### src/rtl/simon_dec_seq.sv
// Iterative SIMON 64/128 decrypt sequencer: one inverse round per clock, keys read k43..k0.
// Define SIMON_DEC_ENC_EN to add an encrypt mode selected by enc_dec at acceptance.
module simon_dec_seq #(
  parameter int unsigned ROUNDS  = 44,
  parameter int unsigned KADDR_W = 6
) (
  input  logic               ck,
  input  logic               rst,
  input  logic               in_valid,
  output logic               in_ready,
  input  logic [63:0]        in_block,
  input  logic               enc_dec,
  output logic [KADDR_W-1:0] rk_addr,
  input  logic [31:0]        rk_data,
  output logic               out_valid,
  input  logic               out_ready,
  output logic [63:0]        out_block,
  output logic               busy
);

  typedef enum logic [1:0] {StIdle, StRun, StDone} state_e;

  localparam logic [KADDR_W-1:0] LastIdx = KADDR_W'(ROUNDS - 1);

  state_e             state_q;
  logic [31:0]        x_q, y_q;
  logic [31:0]        x_d, y_d;
  logic [KADDR_W-1:0] cnt_q, cnt_d;
  logic               last_round;

  function automatic logic [31:0] f_fn(input logic [31:0] v);
    return ({v[30:0], v[31]} & {v[23:0], v[31:24]}) ^ {v[29:0], v[31:30]};
  endfunction

`ifdef SIMON_DEC_ENC_EN
  logic enc_q;

  always_comb begin
    x_d        = y_q;
    y_d        = x_q ^ f_fn(y_q) ^ rk_data;
    cnt_d      = cnt_q - 1'b1;
    last_round = (cnt_q == '0);
    if (enc_q) begin
      x_d        = y_q ^ f_fn(x_q) ^ rk_data;
      y_d        = x_q;
      cnt_d      = cnt_q + 1'b1;
      last_round = (cnt_q == LastIdx);
    end
    // cnt returns to 0 after the final round so rk_addr reads 0 in DONE/IDLE
    if (last_round) cnt_d = '0;
  end
`else
  logic unused_enc_dec;
  assign unused_enc_dec = enc_dec;

  always_comb begin
    x_d        = y_q;
    y_d        = x_q ^ f_fn(y_q) ^ rk_data;
    last_round = (cnt_q == '0);
    cnt_d      = last_round ? '0 : cnt_q - 1'b1;
  end
`endif

  assign rk_addr   = cnt_q;
  assign out_block = {x_q, y_q};

  always_ff @(posedge ck or posedge rst) begin
    if (rst) begin
      state_q   <= StIdle;
      cnt_q     <= '0;
      x_q       <= '0;
      y_q       <= '0;
      in_ready  <= 1'b1;
      out_valid <= 1'b0;
      busy      <= 1'b0;
`ifdef SIMON_DEC_ENC_EN
      enc_q     <= 1'b0;
`endif
    end else begin
      case (state_q)
        StIdle: begin
          if (in_valid) begin
            x_q      <= in_block[63:32];
            y_q      <= in_block[31:0];
            state_q  <= StRun;
            in_ready <= 1'b0;
            busy     <= 1'b1;
`ifdef SIMON_DEC_ENC_EN
            enc_q    <= enc_dec;
            cnt_q    <= enc_dec ? '0 : LastIdx;
`else
            cnt_q    <= LastIdx;
`endif
          end
        end
        StRun: begin
          x_q   <= x_d;
          y_q   <= y_d;
          cnt_q <= cnt_d;
          if (last_round) begin
            state_q   <= StDone;
            out_valid <= 1'b1;
          end
        end
        StDone: begin
          if (out_ready) begin
            state_q   <= StIdle;
            out_valid <= 1'b0;
            in_ready  <= 1'b1;
            busy      <= 1'b0;
          end
        end
        default: begin
          state_q   <= StIdle;
          cnt_q     <= '0;
          in_ready  <= 1'b1;
          out_valid <= 1'b0;
          busy      <= 1'b0;
        end
      endcase
    end
  end

endmodule

### config.mk
export PLATFORM = ihp-sg13g2
export DESIGN_NAME = simon_dec_seq
export DESIGN_NICKNAME = d
export VERILOG_FILES = /design/src/rtl/simon_dec_seq.sv
export SDC_FILE = /design/constraint.sdc
export NUM_CORES = 1
export LEC_CHECK = 0
export BUFFER_PORTS_ARGS = -buffer_cell sg13g2_buf_2
export CORE_MARGIN = 24
export CORE_UTILIZATION = 53
export DETAILED_ROUTE_END_ITERATION = 10
export PLACE_DENSITY = 0.83
export SYNTH_ARGS = -nofsm -noshare
export SYNTH_HDL_FRONTEND = slang
export SYNTH_SLANG_ARGS = --single-unit
### constraint.sdc
create_clock -name ck -period 1.81 [get_ports ck]
set_input_delay 0.0905 -clock ck [delete_from_list [all_inputs] [get_ports ck]]
set_output_delay 0.0905 -clock ck [all_outputs]
set_load 0.005 [all_outputs]
# --- Word-level counts from Yosys, hierarchy flattened ---
# Cells that the tools add are included.
word_totals:
  in_bits: 101
  out_inout_bits: 73
  reg_bits: 75
  wordCells: 47
classes:
  n_eq_ne: 5
  n_bitwise: 7
  add_sub_neg: 1
  reduce_logical: 8
  n_mux: 19
ops:
  columns: ["operator", "n"]
  rows:
  - ["$pmux 32 s2", 2]
  - ["$xor 32x32->32", 3]
  - ["$mux 32", 2]
  - ["$and 32x32->32", 1]
  - ["$pmux 6 s3", 1]
  - ["$mux 6", 2]
  - ["$pmux 1 s3", 3]
  - ["$reduce_and 3->1", 3]
  - ["$logic_not 6->1", 1]
  - ["$mux 2", 3]
  - ["$ne 2x2->1 const B", 3]
  - ["$pmux 2 s3", 1]
  - ["$sub 6x1->6 const B", 1]
  - ["$mux 1", 5]
  - ["$reduce_and 2->1", 2]
  - ["$not 1->1", 3]
  - ["$eq 2x1->1 const B", 1]
  - ["$eq 2x2->1 const B", 1]
  - ["$logic_not 2->1", 1]
  - ["$reduce_bool 2->1", 1]

# --- Logic depth before layout (Yosys ltp) ---
# Gate-level depths: netlist (run 1).
depth:
  word_depth: 5
  depth_mapped: 7
  depth_no_buf: 4

# --- Worst setup path after synthesis (run 1) ---
# No wires, ideal clock.
synth_timing:
  kind: "flip-flop to flip-flop"
  start: "reg state_q[0]"
  end: "reg x_q[10]"
  t_required_ns: 1.688
  path_buffers: 3
  period_less_slack_ns: 0.918
  stages_incl_launch_ff: 7
  path_slack_ns: 0.892
  arrival_ns: 0.796
  setup_ns: 0.122
  cell_sequence: "dfrbpq_1 > buf_8 > nand2b_1 > buf_4 > buf_4 > mux2_1 > mux2_1"
synth_via:
  elab_chain_len: 3
  elab_cells_between_ends: 6
  cone_classes: "eq/ne: 2; mux: 1; reduce/logical: 3"
synth_rtl:
  columns: ["item", "line_no", "rtl"]
  rows:
  - ["start: declaration", "25", "state_e state_q;"]
  - ["start signal: assignment", "69", "state_q <= StIdle;"]
  - ["start signal: assignment", "85", "state_q <= StRun;"]
  - ["start signal: assignment", "101", "state_q <= StDone;"]
  - ["$eq 2x1->1 / $logic_not 2->1 (equally long branches)", "80", "case (state_q)"]
  - ["$reduce_bool 2->1 (no line) / $ne 2x2->1 (equally long branches)", null, null]
  - ["$reduce_and 2->1 (no line)", null, null]
  - ["end signal: assignment", "83", "x_q <= in_block[63:32];"]
  - ["end: declaration", "26", "logic [31:0] x_q, y_q;"]
# Parallel ways exist; a longest one is shown, timed or not.
# A chain may end at the register's enable or synchronous reset.

# --- Worst setup path in the final report (run 1) ---
layout_timing:
  start: "reg state_q[0]"
  end: "reg y_q[19], in the netlist x_d[19]"
layout_via:
  elab_chain_len: 3
  elab_cells_between_ends: 6
  cone_classes: "eq/ne: 2; mux: 1; reduce/logical: 3"
layout_rtl:
  columns: ["item", "line_no", "rtl"]
  rows:
  - ["$eq 2x1->1 / $logic_not 2->1 (equally long branches)", "80", null]
  - ["$reduce_bool 2->1 (no line) / $ne 2x2->1 (equally long branches)", null, null]
  - ["$reduce_and 2->1 (no line)", null, null]
  - ["end signal: assignment", "84", "y_q <= in_block[31:0];"]
  - ["end signal: assignment", "98", "y_q <= y_d;"]
  - ["end: declaration", "26", null]
# Parallel ways exist; a longest one is shown, timed or not.

==> results_dict.tcl, run 1 <==
set metrics [dict create \
    status "finished with violations" \
    violations "max-fanout violations" \
    pre_cts_slack_ns 0.2944 \
    gp_congestion 0.5734 \
    max_slew.worst_pin.slew_ns 0.5256 \
    clkTransAtPathRegs_ns 0.03 \
    coreArea_sq_um 15330 \
    hold_depth 4 \
    maxSlewViolCount 0 \
    remaining_drc_errors 0 \
    timing.final.crit_share_pct 85.20 \
    slew_headroom_pct 79.04 \
    drive_gt1_share_pct 27.48 \
    clk_latency_ns 0.34 \
    grt_pass1_vias 4449 \
    cts_tree "done" \
    ys_types 26 \
    cts_buffers 17 \
    clockBufferDepth 2 \
    drv_cap 0 \
    taps 0 \
    firstDrtPassIters 4 \
    dp_hpwl_mm 18.89 \
    worst_hold_slack_ns 0.01520 \
    peakVddDrop_mv 16.92 \
    dr_wl_metal4_um 842 \
    worstPathMaxFanout 8 \
    r2r_cells 5 \
    grt_remaining_overflow 0 \
    wl_metal3_mm 10.01 \
    startpoint "state_q[0]$_DFFE_PP0P_" \
    yosys.area_share.simple_pct 9.584 \
    instances_no_fill 717 \
    setup_viol 0 \
    fin_crit_ns 1.542 \
    hold_violations 0 \
    total_power_mw 9.731 \
    via_per_inst 6.110 \
    final_cell_mix "buf_2, xnor2_1, dfrbpq_1" \
    ys.warnings.count 1 \
    syn_to_final_growth_pct 26.73 \
    track_usage_pct 10.37 \
    syn_avg_cell_area_sq_um 17.64 \
    ios 174 \
    wl_metal2_mm 12.98 \
    ys_top_cells_by_area "dfrbpq_1, xnor2_1, mux2_1" \
    via_count 4381 \
    cts.sinks 75 \
    cts.htree.levels 4 \
    critPathRequiredTime_ns 2.02 \
    placed_cell_area_sq_um 10110 \
    hold_path.class "in2reg" \
    hp-start "in_block[18]" \
    fin_tns_setup_ns 0 \
    start_kind "flop" \
    postCtsSetupBuffers 0 \
    syn_inst 484 \
    synth_fp_nets 585 \
    timing.fmax_ghz 0.6485 \
    die_area_sq_um 30600 \
    r2r_start "state_q[0]$_DFFE_PP0P_" \
    grt_pass1_wl_mm 35.13 \
    total_leakage_power_nw 360.2 \
    cts-root-buf "buf_4" \
    postLayoutCoreUtil_pct 70.60 \
    setup_ws_ns 0.2679 \
    fillerInstances 722 \
    die_h_um 174.9 \
    die_width_um 174.9 \
    grt_start_max_net_pins 17 \
    path_class "reg2reg" \
    antenna_found_initial 0 \
    first_iter_violations 284 \
    finalWirelength_mm 23.85 \
    synth_xor_area_share_pct 16.32 \
    powerDensity_nw_per_um2 899.3 \
    crit_arrival_ns 1.76 \
    final_common_cell "buf_2" \
    synth.largest_area_cell "dfrbpq_1" \
    rows 32 \
    initial_core_util_pct 55.71 \
    drv_fanout 1 \
    yosysSeqAreaShare_pct 43.03 \
    end_kind "flop" \
    mappedNetlistArea_sq_um 8539 \
    diodes 0 \
    finalClockSkew_ns 0.005695 \
    muxShareOfSynthArea_pct 12.75 \
    wl_per_cell_um 33.26 \
    antenna_left 0 \
    portBuffers 172 \
    synth_comb_area_leader "XOR/XNOR gates" \
    rsz0062_at_grt "no" \
    synth_compound_area_share_pct 13.49 \
    final_area_sq_um 10820 \
    finalNetCount 815 \
    dp_cells 677 \
    yosys_register_bits 75 \
    yosysTopAreaCellShare_pct 43.03 \
    r2r_slack_ns 0.27 \
]
==> layout make-up <==
class                      instances  area, sq um  share of cell area, %
multi-input combinational        374         4453                  41.15
sequential                        75         3674                  33.95
timing repair buffer             241         2248                  20.77
clock buffer                      17        391.9                  3.622
clock inverter                     5        27.22                 0.2515
inverter                           5        27.22                 0.2515
==> cell usage after synthesis <==
library cell,instances
or2_1,2
mux2_1,60
a21o_1,32
nor2b_2,1
buf_8,6
buf_2,10
and2_1,4
nand3_1,2
nor3_1,2
buf_1,7
a21oi_1,7
nor2_1,14
nand3b_1,1
or3_1,1
dfrbpq_1,75
buf_4,7
a22oi_1,1
o21ai_1,74
nor2_2,1
nor4_1,1
xnor2_1,96
nand2b_1,3
nand2_1,70
inv_1,5
nor4_2,1
nor2b_1,1
==> logic make-up after synthesis <==
family | after synthesis
AOI/OAI and AO/OA | 114
and+or+nand+nor | 104
xor gates and xnor gates | 96
DFF | 75
muxes | 60
buffers and inverters | 35
==> repair_timing <==
item | CTS | global route
resized for setup | 0 | 0
hold buffers | 13 | 5
endpoints found under the hold margin | 13 | 5
==> final timing paths <==
check,to
min reg2reg,in_ready$_DFFE_PP1P_
min,x_d[18]$_DFFE_PP0P_
max,x_d[19]$_DFFE_PP0P_
max reg2reg,x_d[19]$_DFFE_PP0P_
max in group asynchronous,x_d[11]$_DFFE_PP0P_
min in group asynchronous,x_q[10]$_DFFE_PP0P_
==> power breakdown <==
part           internal, mW  switching (mW)
sequential             3.55           0.811
combinational          2.44            1.80
clock                 0.674           0.456
==> worst max-delay path, stage by stage, from the launching register on <==
cell and delay [ns]:
dfrbpq_1 0.29, buf_2 0.17, nor2b_1 0.34, buf_1 0.26
buf_1 0.21, a21o_1 0.15
==> routing by layer <==
metal,vias to the layer above,track usage (%),part of all wire (%)
Metal2,2074,27.59,54
Metal1,2160,-,-
Metal4,2,0,3.5
Metal5,-,0,0.063
Metal3,145,15.24,42
==> registers in the layout, summed over array words and instances (netlist names) <==
| register | count |
|---|---|
| x_d | 32 |
| state_q | 2 |
| x_q | 32 |
| rk_addr | 6 |
| busy | 1 |
| out_valid | 1 |
| in_ready | 1 |
No activity file was read; power rests on OpenSTA's default activity.
==> run 2, diff against run 1 <==
Settings changed: BUFFER_PORTS_ARGS -buffer_cell sg13g2_buf_2 to -buffer_cell sg13g2_buf_4, CORE_UTILIZATION 53 to 25, PLACE_DENSITY 0.83 to default.
==> run 2 against run 1 <==
  * The run still ends with max-fanout violations unresolved
  * Sequential share of layout area fell by 3.0 points
  * Core utilization fell by 35 points
  * Hold slack improved by 0.020 ns
  * Clock skew fell by 0.0032 ns
  * Largest cell class unchanged
  * Largest power group is now combinational cells
==> results_dict.tcl, run 2 (synthesis results as in run 1) <==
set metrics [dict create \
    rsz0062_at_grt "no" \
    via_count 4039 \
    finalClockSkew_ns 0.002484 \
    antenna_left 0 \
    total_leakage_power_nw 1445 \
    cts_buffers 17 \
    powerDensity_nw_per_um2 913.0 \
    crit_slowest_cell "nand2b_1" \
    grt_pass1_wl_mm 36.76 \
    via_per_inst 5.721 \
    dp_hpwl_mm 21.13 \
    clk_latency_ns 0.30 \
    use_metal2_pct 14.65 \
    crit_arrival_ns 1.64 \
    status "finished with violations" \
    max_slew.worst_pin.slew_ns 0.4291 \
    finalWirelength_mm 26.03 \
    hold_path.class "in2reg" \
    die_h_um 232.8 \
    syn_to_final_growth_pct 39.01 \
    postCtsSetupBuffers 0 \
    fin_tns_setup_ns 0 \
    slew_headroom_pct 82.89 \
    setup_viol 0 \
    start_kind "flop" \
    die_area_sq_um 54200 \
    gp_congestion 0.5613 \
    hold_violations 0 \
    violations "max-fanout violations" \
    timing.final.crit_share_pct 80.53 \
    wl_per_cell_um 36.87 \
    diodes 0 \
    cts.sinks 75 \
    peakVddDrop_mv 9.716 \
    cpPeakStageDelay_ns 0.37 \
    die_width_um 232.8 \
    cts.repair.resized 0 \
    coreArea_sq_um 33530 \
    wl_metal3_mm 12.35 \
    drv_fanout 1 \
    cts_tree "done" \
    setup_ws_ns 0.3525 \
    first_iter_violations 116 \
    portBuffers 172 \
    taps 0 \
    grt.busiest_layer "Metal2" \
    critPathRequiredTime_ns 1.99 \
    timing.fmax_ghz 0.6861 \
    drive_gt1_share_pct 27.48 \
    drv_cap 0 \
    grt_remaining_overflow 0 \
    final_common_cell "buf_4" \
    remaining_drc_errors 0 \
    rows 48 \
    initial_core_util_pct 25.47 \
    grt_pass1_vias 4340 \
    cp_cell_sequence "buf_1, nand2b_1, buf_1, mux2_1, mux2_1" \
    track_usage_pct 6.350 \
    wl_metal2_mm 13.46 \
    ios 174 \
    antenna_found_initial 0 \
    total_power_mw 10.84 \
    postLayoutCoreUtil_pct 35.40 \
    grt_start_max_net_pins 17 \
    path_class "reg2reg" \
    finalNetCount 804 \
    fin_crit_ns 1.458 \
    worst_hold_slack_ns 0.03477 \
    clockBufferDepth 2 \
    cts.htree.levels 4 \
    pre_cts_slack_ns 0.3371 \
    maxSlewViolCount 0 \
    worstPathMaxFanout 8 \
    metal4_usage_pct 0 \
    clkTransAtPathRegs_ns 0.03 \
    gr-usage-metal3_pct 11.09 \
    final_cell_mix "buf_4, xnor2_1, dfrbpq_1" \
    end_kind "flop" \
    cts-root-buf "buf_8" \
    firstDrtPassIters 4 \
    dr_wl_metal4_um 213 \
]
-- run 2: changes by cell type in the layout (fill, tap and decap cells not counted), sizes merged --
cell	delta
dlygate4sd3	-16
buf	+5
-- run 2: stage by stage --
stage | instance area (sq um) | cells
floorplan | 8539 | 484
global placement | 11060 | 682
detailed placement | 11060 | 682
CTS | 11870 | 706
global route | 11870 | 706
finish | 11870 | 706
-- run 2: layout make-up --
cell class / instances / area (sq um)
clock inverters: 5 / 27.22
repair buffers: 230 / 2939
fillers: 2164 / 21660
clock buffers: 17 / 749.3
inverters: 5 / 27.22
flip-flops and latches: 75 / 3674
multi-input cells: 374 / 4453
-- run 2: path summary, 6_finish.rpt --
check / start / endpoint / slack, ns / cells past startpoint
setup / recovery: state_q[0]$_DFFE_PP0P_ / x_q[21]$_DFFE_PP0P_ / 0.35 / 5
min in group asynchronous: rst / x_q[2]$_DFFE_PP0P_ / 0.14 / 2
max in group asynchronous: rst / rk_addr[0]$_DFFE_PP0P_ / 1.09 / 4
hold reg to reg: in_ready$_DFFE_PP1P_ / in_ready$_DFFE_PP1P_ / 0.31 / 2
hold / removal: in_block[61] / x_q[29]$_DFFE_PP0P_ / 0.03 / 3
setup reg to reg: state_q[0]$_DFFE_PP0P_ / x_q[21]$_DFFE_PP0P_ / 0.35 / 5
-- run 2: routing by layer --
layer   share of wire, %  vias to the layer above
Metal2                52                     1847
Metal1                 -                     2136
Metal3                47                       54
Metal5             0.027                        -
Metal4              0.82                        2
-- run 2: timing repair --
item                                    in CTS  in global routing
endpoints found under the setup margin       0                  0
hold buffers                                 2                  0
endpoints found under the hold margin        2                  0
-- run 2: critical path, delay by kind of cell (launching register included) --
family / cells / cell delay, ns
muxes: 2 / 0.29
and+or+nand+nor: 1 / 0.37
buffers and inverters: 2 / 0.43
DFF: 1 / 0.25
-- run 2: where the power goes --
group	internal, mW	switching (mW)	total (mW)
sequential	3.56	0.897	4.45
clock	1.33	0.585	1.92
combinational	2.79	1.68	4.47
